<file path="src/rtl/packet_source_gen_pkg.sv">
// Shared constants for the synthetic packet source: FSM encodings, flit field offsets
// and the LFSR next-state function reused by every source instance.
package packet_source_gen_pkg;

    localparam logic [1:0] ST_IDLE     = 2'd0;
    localparam logic [1:0] ST_WAIT_ACK = 2'd1;
    localparam logic [1:0] ST_DONE     = 2'd2;

    // Flag bits are counted down from the flit MSB; length sits just above dest.
    localparam int HEAD_FROM_MSB = 1;
    localparam int TAIL_FROM_MSB = 2;
    localparam int LEN_W         = 8;

    // Galois form of x^16+x^14+x^13+x^11+1, shifting right.
    localparam logic [15:0] LFSR_TAPS = 16'hB400;

    function automatic logic [15:0] lfsr16_next(input logic [15:0] s);
        lfsr16_next = s[0] ? ((s >> 1) ^ LFSR_TAPS) : (s >> 1);
    endfunction

endpackage

</file>
<file path="src/rtl/packet_source_gen_lfsr16.sv">
// Free-running 16-bit Galois LFSR, one step per clock; reloads SEED on reset.
// No flow control: the value is consumed (or not) by the owner every cycle.
module packet_source_gen_lfsr16
    import packet_source_gen_pkg::*;
#(
    parameter logic [15:0] SEED = 16'd1
) (
    input  logic        clk,
    input  logic        reset,
    output logic [15:0] out
);

    logic [15:0] lfsr_q;

    always_ff @(posedge clk or posedge reset) begin
        if (reset) lfsr_q <= SEED;
        else       lfsr_q <= lfsr16_next(lfsr_q);
    end

    assign out = lfsr_q;

endmodule

</file>
<file path="src/rtl/packet_source_gen.sv">
// Synthetic NoC packet source: head leaves one edge after the inject decision, next flit on the ack edge.
// Two-phase req/ack: each flit is held until its ack toggle; enable only gates new packet starts.
module packet_source_gen
    import packet_source_gen_pkg::*;
#(
    parameter int          ID          = 0,
    parameter int          SIZE        = 16,
    parameter int          FLITS_MIN   = 1,
    parameter int          FLITS_MAX   = 8,
    parameter int          PACKETS     = 2,
    parameter int          DEST_COUNT  = 4,
    parameter int          DEST_BITS   = 2,
    parameter int          MODE        = 0,
    parameter int          SOURCE_RATE = 1024,
    parameter int          PERIOD      = 16,
    parameter logic [15:0] SEED        = 16'd1
) (
    input  logic            clk,
    input  logic            reset,
    input  logic            enable,
    output logic            req,
    input  logic            ack,
    output logic [SIZE-1:0] data,
    output logic            busy,
    output logic [15:0]     pkt_count,
    output logic            done
);

    localparam int PCW      = (PERIOD > 1) ? $clog2(PERIOD) : 1;
    localparam int LEN_SPAN = FLITS_MAX - FLITS_MIN + 1;

    logic [15:0]          lfsr;
    logic [1:0]           state_q, state_d;
    logic                 req_q, req_d, busy_q, busy_d, done_q, done_d, ack_old_q;
    logic [SIZE-1:0]      data_q, data_d;
    logic [15:0]          cnt_q, cnt_d;
    logic [LEN_W-1:0]     left_q, left_d;
    logic [PCW-1:0]       pcnt_q;
    logic                 ack_rcv, inject;
    logic [LEN_W-1:0]     len;
    logic [7:0]           dest_raw;
    logic [DEST_BITS-1:0] dest;
    logic [SIZE-3:0]      payload;
    logic [16:0]          cnt_inc;

    packet_source_gen_lfsr16 #(.SEED(SEED)) u_lfsr (
        .clk   (clk),
        .reset (reset),
        .out   (lfsr)
    );

    assign ack_rcv  = ack ^ ack_old_q;
    assign inject   = (MODE == 1) ? (pcnt_q == PCW'(PERIOD - 1))
                                  : (int'(lfsr[9:0]) < SOURCE_RATE);
    assign len      = LEN_W'(FLITS_MIN + int'(lfsr[15:8]) % LEN_SPAN);
    assign dest_raw = 8'(int'(lfsr[7:0]) % DEST_COUNT);
    // A source never addresses itself: its own id is remapped to the next node.
    assign dest     = (dest_raw == 8'(ID)) ? DEST_BITS'((ID + 1) % DEST_COUNT)
                                           : DEST_BITS'(dest_raw);
    assign payload  = (SIZE - 2)'(lfsr);
    assign cnt_inc  = {1'b0, cnt_q} + 17'd1;

    always_comb begin
        state_d = state_q;
        req_d   = req_q;
        data_d  = data_q;
        busy_d  = busy_q;
        cnt_d   = cnt_q;
        left_d  = left_q;
        done_d  = done_q;
        case (state_q)
            ST_IDLE: begin
                if (!done_q && enable && inject) begin
                    data_d                              = '0;
                    data_d[SIZE-HEAD_FROM_MSB]          = 1'b1;
                    data_d[SIZE-TAIL_FROM_MSB]          = (len == LEN_W'(1));
                    data_d[DEST_BITS-1:0]               = dest;
                    data_d[DEST_BITS+LEN_W-1:DEST_BITS] = len;
                    req_d   = ~req_q;
                    busy_d  = 1'b1;
                    left_d  = len - LEN_W'(1);
                    state_d = ST_WAIT_ACK;
                end
            end
            ST_WAIT_ACK: begin
                if (ack_rcv) begin
                    if (left_q != '0) begin
                        data_d = {1'b0, (left_q == LEN_W'(1)), payload};
                        req_d  = ~req_q;
                        left_d = left_q - LEN_W'(1);
                    end else begin
                        busy_d = 1'b0;
                        if (cnt_q != 16'hFFFF) cnt_d = cnt_inc[15:0];
                        if (cnt_inc == 17'(PACKETS)) begin
                            state_d = ST_DONE;
                            done_d  = 1'b1;
                        end else begin
                            state_d = ST_IDLE;
                        end
                    end
                end
            end
            ST_DONE: done_d = 1'b1;
            default: state_d = ST_IDLE;
        endcase
    end

    always_ff @(posedge clk or posedge reset) begin
        if (reset) begin
            state_q   <= ST_IDLE;
            req_q     <= 1'b0;
            data_q    <= '0;
            busy_q    <= 1'b0;
            cnt_q     <= '0;
            left_q    <= '0;
            done_q    <= (PACKETS == 0);
            ack_old_q <= 1'b0;
            pcnt_q    <= '0;
        end else begin
            state_q   <= state_d;
            req_q     <= req_d;
            data_q    <= data_d;
            busy_q    <= busy_d;
            cnt_q     <= cnt_d;
            left_q    <= left_d;
            done_q    <= done_d;
            ack_old_q <= ack;
            pcnt_q    <= (pcnt_q == PCW'(PERIOD - 1)) ? '0 : pcnt_q + 1'b1;
        end
    end

    assign req       = req_q;
    assign data      = data_q;
    assign busy      = busy_q;
    assign pkt_count = cnt_q;
    assign done      = done_q;

endmodule

</file>
<file path="config.mk">
export PLATFORM = ihp-sg13g2
export DESIGN_NAME = packet_source_gen
export DESIGN_NICKNAME = d
export VERILOG_FILES = /design/src/rtl/packet_source_gen_pkg.sv /design/src/rtl/packet_source_gen_lfsr16.sv /design/src/rtl/packet_source_gen.sv
export SDC_FILE = /design/constraint.sdc
export NUM_CORES = 1
export LEC_CHECK = 0
export ABC_AREA = 1
export BUFFER_PORTS_ARGS = -buffer_cell sg13g2_buf_2
export CAP_MARGIN = 20
export CORE_MARGIN = 25
export CORE_UTILIZATION = 52
export DETAILED_ROUTE_END_ITERATION = 7
export PLACE_DENSITY = 0.82
export SLEW_MARGIN = 40
export SYNTH_ARGS = -nofsm -noshare
export SYNTH_HDL_FRONTEND = slang
export SYNTH_HIERARCHICAL = 1
export SYNTH_SLANG_ARGS = --single-unit
</file>
<file path="constraint.sdc">
create_clock -name clk -period 2.7 [get_ports clk]
set_clock_uncertainty 0.2 [all_clocks]
set_input_delay 0.27 -clock clk [delete_from_list [all_inputs] [get_ports clk]]
set_output_delay 0.27 -clock clk [all_outputs]
set_load 0.05 [all_outputs]
</file>
==> summary.md, run 1 <==
| Metric | Value |
|---|---|
| Result of the run | finished, violations left |
| Violated checks | fanout limit |
| Final Hold Violating Endpoints | 0 |
| CP cell instances | nand2_2 -> nor2_2 -> nand4_1 -> nor3_2 -> nand4_1 -> nor3_2 -> nand3_1 -> nand2_2 -> buf_1 -> buf_1 -> o21ai_1 -> o21ai_1 |
| Maximum fanout encountered on the critical timing path | 8 |
| Antenna Violating Nets Remaining | 0 |
| Final wirelength | roughly 8 mm |
| Largest net degree at the start of global routing | 17 |
| Number of tap cells inserted | 0 |
| Depth of the CTS H-tree | 4 |
| Crit-path leading delay family | simple AND/OR/NAND/NOR gates |
| Largest stage delay on the critical path | 0.24 ns |
| Die width | 148 µm |
| Overall power consumption | between 1500 and 2000 µW |
| Final period demand of the worst path | 2.26 ns |
| Clock network latency to the later pin of the worst-skew pair | 0.33 ns |
| Power Dens Cells | 337 mW/mm² |
| Area growth from synthesis to final layout | 16.4% |
| Area of the die | about 0.022 mm² |
| Buffer type at the clock tree root | sg13g2_buf_4 |
| Transition time of the tightest slew-check pin | 0.263 ns |
| Metal3 wirelength from detailed routing | about 3.3 mm |
| Share of Yosys cell area claimed by the top area cell type | 0.608 |
| Mapped cell area | between 0.004 and 0.005 mm² |
| Nets in the synthesized netlist | around 290 |
| Clock tree from TritonCTS | built |
| Total negative setup slack | 0 ns |
| Post-route clock period utilization | 0.836 |
| Max-capacitance violation count | 0 |
| Final nets | around 360 |
| Syn_area_per_cell | between 15 and 20 µm² |
| Setup crit end kind | flop |
| Setup repair after global routing missed its margin | no |
| Vert. Die Dim | roughly 150 µm |
| Post-CTS resize count | 0 |
| Initial Util | 0.542 |
| Layout cell share with drive strength beyond 1 | 0.184 |
| Gate count after technology mapping | between 200 and 300 |
| Path category of the worst min-delay check | reg -> reg |
| Core area | about 0.0092 mm² |
| Num rows | 25 |
| Max-fanout violation count | 1 |
| CTS Buf Count | 17 |
| Clock Path Buffers | 2 |
| Critical path data required time | between 2 and 3 ns |
| Fmax achieved | 443 MHz |
| DR vias/cell | ~5.7 |
| Critical path class | reg -> reg |
| Number of antenna violations at the first check in global routing | 0 |
| Commonest cells in the synthesized netlist | sg13g2_dfrbpq_1 (62), sg13g2_inv_1 (43), sg13g2_nand2_1 (43), sg13g2_o21ai_1 (31), sg13g2_nor2_1 (23) |
| Rel. slew slack | 0.895 |
| Max-slew violation count | 0 |
| Post-detailed-placement half-perimeter wirelength | roughly 6.2 mm |
| # fillers | 470 |
| Yosys Warn Count | 4 |
| Leftover overflow at the end of global routing | 0 |
| Cell at the slowest stage of the critical path | sg13g2_nand4_1 |
| ANT cells | 0 |
| Port-buffer cells | 38 |
| Global-route total usage across every layer | 0.0559 |
| DRC errors left | 0 |
| DRT Metal2 WL | around 4.7 mm |
| Wirelength per Cell | about 23 µm |
| Yosys reg bits | just over 60 |
| Setup-failing EPs final | 0 |
| Post-synth top area cell | sg13g2_dfrbpq_1 |
| Startpoint type of the worst setup path | flop |
| Sequential share of the synthesized area | 0.608 |
| Via total after detailed routing | ~2000 |
| Final Hold Slack | approximately 0.0017 ns |
| Global-route wire length before repair | between 10 and 15 mm |
| Leakage power | roughly 0.25 µW |
| Main synth FF type | sg13g2_dfrbpq_1 |
| I/O pin cnt | 39 |
| Placer congestion estimate | between 0.4 and 0.5 |
| Arrival time reported for the critical path endpoint | about 2.3 ns |
| Clock-pin slew on the worst setup and hold paths | 0.03 ns |
| Via count of the first global-routing pass | around 2200 |
| Iteration-0 DRC Markers | around 160 |
| Count of TritonRoute iterations in the first routing pass | 4 |
| Clock sinks | 62 |
| Cell with the most instances after synthesis | sg13g2_dfrbpq_1 |
| VDD IR-drop max | around 4.6 mV |
| Number of distinct library cell variants in the gate-level netlist after synthesis | 27 |
| Leading cell types by total area after synthesis | sg13g2_dfrbpq_1 (61%), sg13g2_nand2_1 (6.2%), sg13g2_o21ai_1 (5.6%), sg13g2_inv_1 (4.7%), sg13g2_nor2_1 (3.3%) |
| Detail Route Metal4 WL | around 74 µm |
| WP buf/inv | 2 |
[per-layer routing]
layer   global-route usage  vias up  share of wire
Metal5                   0        -              0
Metal3              0.0823       14           0.41
Metal4                   0        0         0.0091
Metal1                   -     1107              -
Metal2               0.149      884           0.58
[layout make-up]
class | count | area [µm²] | share of cell area
Clock buffer | 17 | 392 | 0.0674
Inverter | 43 | 234 | 0.0402
Sequential cell | 62 | 3040 | 0.522
Multi-Input combinational cell | 173 | 1640 | 0.282
Clock inverter | 2 | 10.9 | 0.00187
Timing Repair Buffer | 57 | 501 | 0.0861
[flip-flops by register name (all words and copies together) (netlist names)]
register and count:
ack_old_q 1, busy 1, data 16, done 1
left_q 8, pkt_count 16, req 1, state_q 2
u_lfsr/out 16
[worst paths after layout]
| kind | startpoint | to | slack (ns) | cells after the start |
|---|---|---|---|---|
| max | pkt_count[0] | pkt_count[1] | 0.44 | 12 |
| min | u_lfsr/out[5] | u_lfsr/out[4] | 0.002 | 0 |
| max reg2reg | pkt_count[0] | pkt_count[1] | 0.44 | 12 |
| min reg2reg | u_lfsr/out[5] | u_lfsr/out[4] | 0.002 | 0 |
| max in group asynchronous | reset | pkt_count[8] | 1.37 | 5 |
| min in group asynchronous | reset | u_lfsr/out[10] | 0.38 | 3 |
[placed cells by master, fill, tap and decap left out]
cell type | Yosys | final
sg13g2_nand2_2 | 4 | 4
sg13g2_mux2_2 | 3 | 3
sg13g2_nor2b_1 | 3 | 3
sg13g2_a221oi_1 | 1 | 1
sg13g2_nor2_2 | 1 | 1
sg13g2_o21ai_1 | 31 | 31
sg13g2_dfrbpq_1 | 62 | 62
sg13g2_nor2_1 | 23 | 23
sg13g2_dlygate4sd3_1 | 0 | 2
sg13g2_nand4_1 | 2 | 2
sg13g2_buf_1 | 2 | 17
sg13g2_buf_2 | 0 | 38
sg13g2_xnor2_1 | 11 | 11
sg13g2_or4_1 | 1 | 1
sg13g2_nand3_1 | 11 | 11
sg13g2_nand2_1 | 43 | 43
sg13g2_nor4_1 | 1 | 1
sg13g2_a22oi_1 | 2 | 2
sg13g2_buf_4 | 0 | 1
sg13g2_nor3_1 | 5 | 5
sg13g2_a21o_1 | 2 | 2
sg13g2_mux2_1 | 3 | 3
sg13g2_xor2_1 | 3 | 3
sg13g2_inv_1 | 43 | 45
sg13g2_nand3b_1 | 1 | 1
sg13g2_buf_8 | 1 | 16
sg13g2_nor3_2 | 2 | 2
sg13g2_nand2b_1 | 4 | 4
sg13g2_a21oi_1 | 16 | 16
[metrics by stage]
step | instances | area, µm² | utilization | setup slack, ns
global route | 354 | 5820 | 0.632 | 0.200
floorplan | 282 | 5000 | - | 0.686
global placement | 333 | 5380 | 0.584 | 0.596
CTS | 354 | 5820 | 0.632 | 0.466
finish | 354 | 5820 | 0.632 | 0.442
detailed placement | 333 | 5380 | 0.584 | 0.473
[where the power goes]
group | switching, µW | internal, µW
registers | 4.76 | 1220
clock network | 248 | 447
logic | 27.2 | 11.3
total | 280 | 1680
[cell families after synthesis]
family                    share of synthesized area
AOI/OAI and AO/OA                            0.0977
xor gates and xnor gates                     0.0407
buffers and inverters                        0.0636
DFF                                           0.608
muxes                                        0.0229
and+or+nand+nor                               0.167
[repair_timing]
| action | 4_1_cts | 5_1_grt |
|---|---|---|
| hold endpoints to repair | 3 | 0 |
| endpoints found under the setup margin | 0 | 0 |
| hold buffers | 2 | 0 |
| setup buffers | 0 | 0 |
Note: power is estimated with default switching activity, not from simulation.
==> run 2, diff against run 1 <==
--- a/config.mk
+++ b/config.mk
@@ -9,9 +9,9 @@
 export BUFFER_PORTS_ARGS = -buffer_cell sg13g2_buf_2
 export CAP_MARGIN = 20
 export CORE_MARGIN = 25
-export CORE_UTILIZATION = 52
+export CORE_UTILIZATION = 51
 export DETAILED_ROUTE_END_ITERATION = 7
-export PLACE_DENSITY = 0.82
+export PLACE_DENSITY = 0.84
 export SLEW_MARGIN = 40
 export SYNTH_ARGS = -nofsm -noshare
 export SYNTH_HDL_FRONTEND = slang
==> constraint.sdc (replaced) <==
create_clock -name clk -period 1.96 [get_ports clk]
set_clock_uncertainty 0.2 [all_clocks]
set_input_delay 0.196 -clock clk [delete_from_list [all_inputs] [get_ports clk]]
set_output_delay 0.196 -clock clk [all_outputs]
set_load 0.05 [all_outputs]
==> run 2 against run 1 <==
  * The run ends with hold timing, fanout limit unresolved
  * Non-clock buffer count rose by 9
  * Largest cell class unchanged
  * Cell area is 3.2% higher
  * Sequential cell count unchanged
  * Global-route usage up 0.25 points
  * Core utilization is 1.4 points higher
  * Maximum frequency up 25%
  * Sequential share of layout area fell by 1.5 points
  * Hold slack got worse by 0.0041 ns
  * Register-to-register slack got worse by 0.28 ns
==> summary.md, run 2 (same netlist as run 1, synthesis figures left out) <==
| Metric | Value |
|---|---|
| Result of the run | finished, violations left |
| Violated checks | hold timing, fanout limit |
| Post-layout util | 0.646 (+0.0141) |
| Global-route total usage across every layer | 0.0584 (+0.00248) |
| Metal3 wirelength from detailed routing | 3.57 mm (+7.4%) |
| Transition time of the tightest slew-check pin | 0.261 ns (-0.00268 ns) |
| Startpoint type of the worst setup path | flop |
| Placer congestion estimate | 0.479 (+0.57%) |
| Startpoint of the worst hold path | u_lfsr/out[15] |
| ANT cells | 0 (unchanged) |
| Placed insts | 339 (+1.8%) |
| Largest net degree at the start of global routing | 17 (unchanged) |
| Critical path data required time | 1.94 ns (-0.76 ns) |
| Count of TritonRoute iterations in the first routing pass | 4 (unchanged) |
| Clock network latency to the later pin of the worst-skew pair | 0.33 ns (about the same) |
| # fillers | 452 (-3.8%) |
| Launching point of the worst reg2reg path | left_q[1] |
| Final period demand of the worst path | 1.80 ns (-0.456 ns) |
| Buffer type at the clock tree root | sg13g2_buf_4 |
| Rel. slew slack | 0.896 (+0.00107) |
| Detail Route Metal4 WL | 271 µm (+270%) |
| Post-Layout Cell Count | 376 (+6.2%) |
| CTS Buf Count | 17 (unchanged) |
| Setup slack after placement | 0.0644 ns (-0.409 ns) |
| Clock Path Buffers | 2 (unchanged) |
| I/O pin cnt | 39 (unchanged) |
| Leading cell types in the layout, fill and taps excluded | sg13g2_dfrbpq_1 (58), sg13g2_inv_1 (45), sg13g2_nand2_1 (43), sg13g2_buf_2 (41), sg13g2_buf_1 (35) |
| DRT Metal2 WL | 5.07 mm (+7.9%) |
| Core area | 0.00930 mm² (+0.99%) |
| End of the worst hold path | u_lfsr/out[14] |
| Layout cell share with drive strength beyond 1 | 0.194 (+0.0105) |
| Max-capacitance violation count | 0 (unchanged) |
| Path category of the worst min-delay check | reg -> reg |
| Arrival time reported for the critical path endpoint | 1.78 ns (-0.48 ns) |
| Post-detailed-placement half-perimeter wirelength | 6.41 mm (+2.8%) |
| Final wirelength | 8.92 mm (+10%) |
| Post-route clock period utilization | 0.919 (+0.0828) |
| Number of tap cells inserted | 0 (unchanged) |
| Fmax achieved | 555 MHz (+25%) |
| Iteration-0 DRC Markers | 162 (+3.8%) |
| Via total after detailed routing | 2174 (+8.4%) |
| Clock-pin slew on the worst setup and hold paths | 0.03 ns (about the same) |
| Wirelength per Cell | 23.7 µm (+3.6%) |
| Final Hold Violating Endpoints | 1 (+1) |
| Setup slack, reg-to-reg | 0.16 ns (-0.28 ns) |
| Max-slew violation count | 0 (unchanged) |
| Max-fanout violation count | 1 (unchanged) |
| Vert. Die Dim | 149 µm (+0.65%) |
| Area growth from synthesis to final layout | 20.2% |
| Critical path class | reg -> reg |
| VDD IR-drop max | 7.17 mV (+57%) |
| Power Dens Cells | 467 mW/mm² (+39%) |
| Clock sinks | 62 (unchanged) |
| DR vias/cell | 5.78 (+2.1%) |
| Endpoint of the worst-slack reg-to-reg timing path | data[13] |
| Setup crit end kind | flop |
| Setup-failing EPs final | 0 (unchanged) |
| Post-route cell area | 0.00600 mm² (+3.2%) |
| Worst hold path stage count | 0 (unchanged) |
| Global-route wire length before repair | 14.0 mm (+3.6%) |
| Maximum fanout encountered on the critical timing path | 7 (-1) |
| Antenna Violating Nets Remaining | 0 (unchanged) |
| Number of cells on the worst reg-to-reg path | 10 (-2) |
| Setup WS post-layout | 0.159 ns (-0.284 ns) |
| Post-place instance area | 0.00543 mm² (+0.98%) |
| Leftover overflow at the end of global routing | 0 (unchanged) |
| Total negative setup slack | 0 ns (unchanged) |
| Number of antenna violations at the first check in global routing | 0 (unchanged) |
| Final nets | 367 (+2.5%) |
| Initial Util | 0.537 (-0.00529) |
| DRC errors left | 0 (unchanged) |
| Depth of the CTS H-tree | 4 (unchanged) |
| Area of the die | 0.0222 mm² (+1.3%) |
| Final Hold Slack | -0.00241 ns (-0.00407 ns) |
| Port-buffer cells | 38 (unchanged) |
| Via count of the first global-routing pass | 2182 (+0.41%) |
| Clock tree from TritonCTS | built |
| Num rows | 25 (unchanged) |
| Most common cell after layout, fill and taps aside | sg13g2_dfrbpq_1 |
| Leakage power | 0.245 µW (-1.2%) |
| Die width | 149 µm (+0.65%) |
-- run 2: where the power goes --
part | total [µW] | switching, µW | internal [µW]
clock | 1060 | 367 | 691
combinational | 56.2 | 38.7 | 17.5
sequential | 1690 | 6.96 | 1680
-- run 2: what timing repair did --
action | CTS | global route
resized for setup | 0 | 3
hold buffers | 3 | 0
setup endpoints to repair | 0 | 16
endpoints found under the hold margin | 6 | 0
setup buffers | 0 | 2
-- run 2: layout make-up --
type	count	area, µm²	area share
flip-flops and latches	62	3040	0.507
clock inverters	2	10.9	0.00181
multi-input cells	173	1650	0.274
repair buffers	66	581	0.0967
clock buffers	30	486	0.0810
inverters	43	234	0.0390
-- run 2: worst max-delay path, cell delays in order, from the launching register on --
cell and delay, ns:
sg13g2_dfrbpq_1 0.19, sg13g2_or4_1 0.22, sg13g2_nor4_1 0.16, sg13g2_nand2_1 0.20
sg13g2_nor2_1 0.09, sg13g2_nor2_1 0.06, sg13g2_inv_1 0.13, sg13g2_buf_2 0.16
sg13g2_buf_1 0.13, sg13g2_nand2_1 0.06, sg13g2_o21ai_1 0.05
-- run 2: metal layers --
| metal | up-vias | part of all wire | track usage |
|---|---|---|---|
| Metal1 | 1136 | - | - |
| Metal2 | 979 | 0.57 | 0.157 |
| Metal3 | 59 | 0.40 | 0.0852 |
| Metal4 | 0 | 0.030 | 0 |
| Metal5 | - | 0 | 0 |
-- run 2: stage by stage --
step                      total power, µW  hold WS (ns)
final                                2800      -0.00241
after global routing                 2890       0.00619
after CTS                            2820       0.00189
after detailed placement             1760       -0.0140
after global placement               1750      -0.00874
after floorplan                      1740       -0.0164
-- run 2: how the worst max path moves through the flow --
| stage | startpoint | end | slack, ns | cells after the start |
|---|---|---|---|---|
| 6_report | left_q[1] | data[13] | 0.16 | 10 |
| 5_1_grt | pkt_count[1] | state_q[1] | -0.002 | 15 |
| 4_1_cts | pkt_count[1] | pkt_count[11] | 0.05 | 10 |
| 3_5_place_dp | pkt_count[0] | pkt_count[11] | 0.06 | 10 |
| 3_3_place_gp | pkt_count[0] | pkt_count[11] | 0.16 | 10 |
| 2_1_floorplan | pkt_count[0] | pkt_count[9] | 0.05 | 10 |
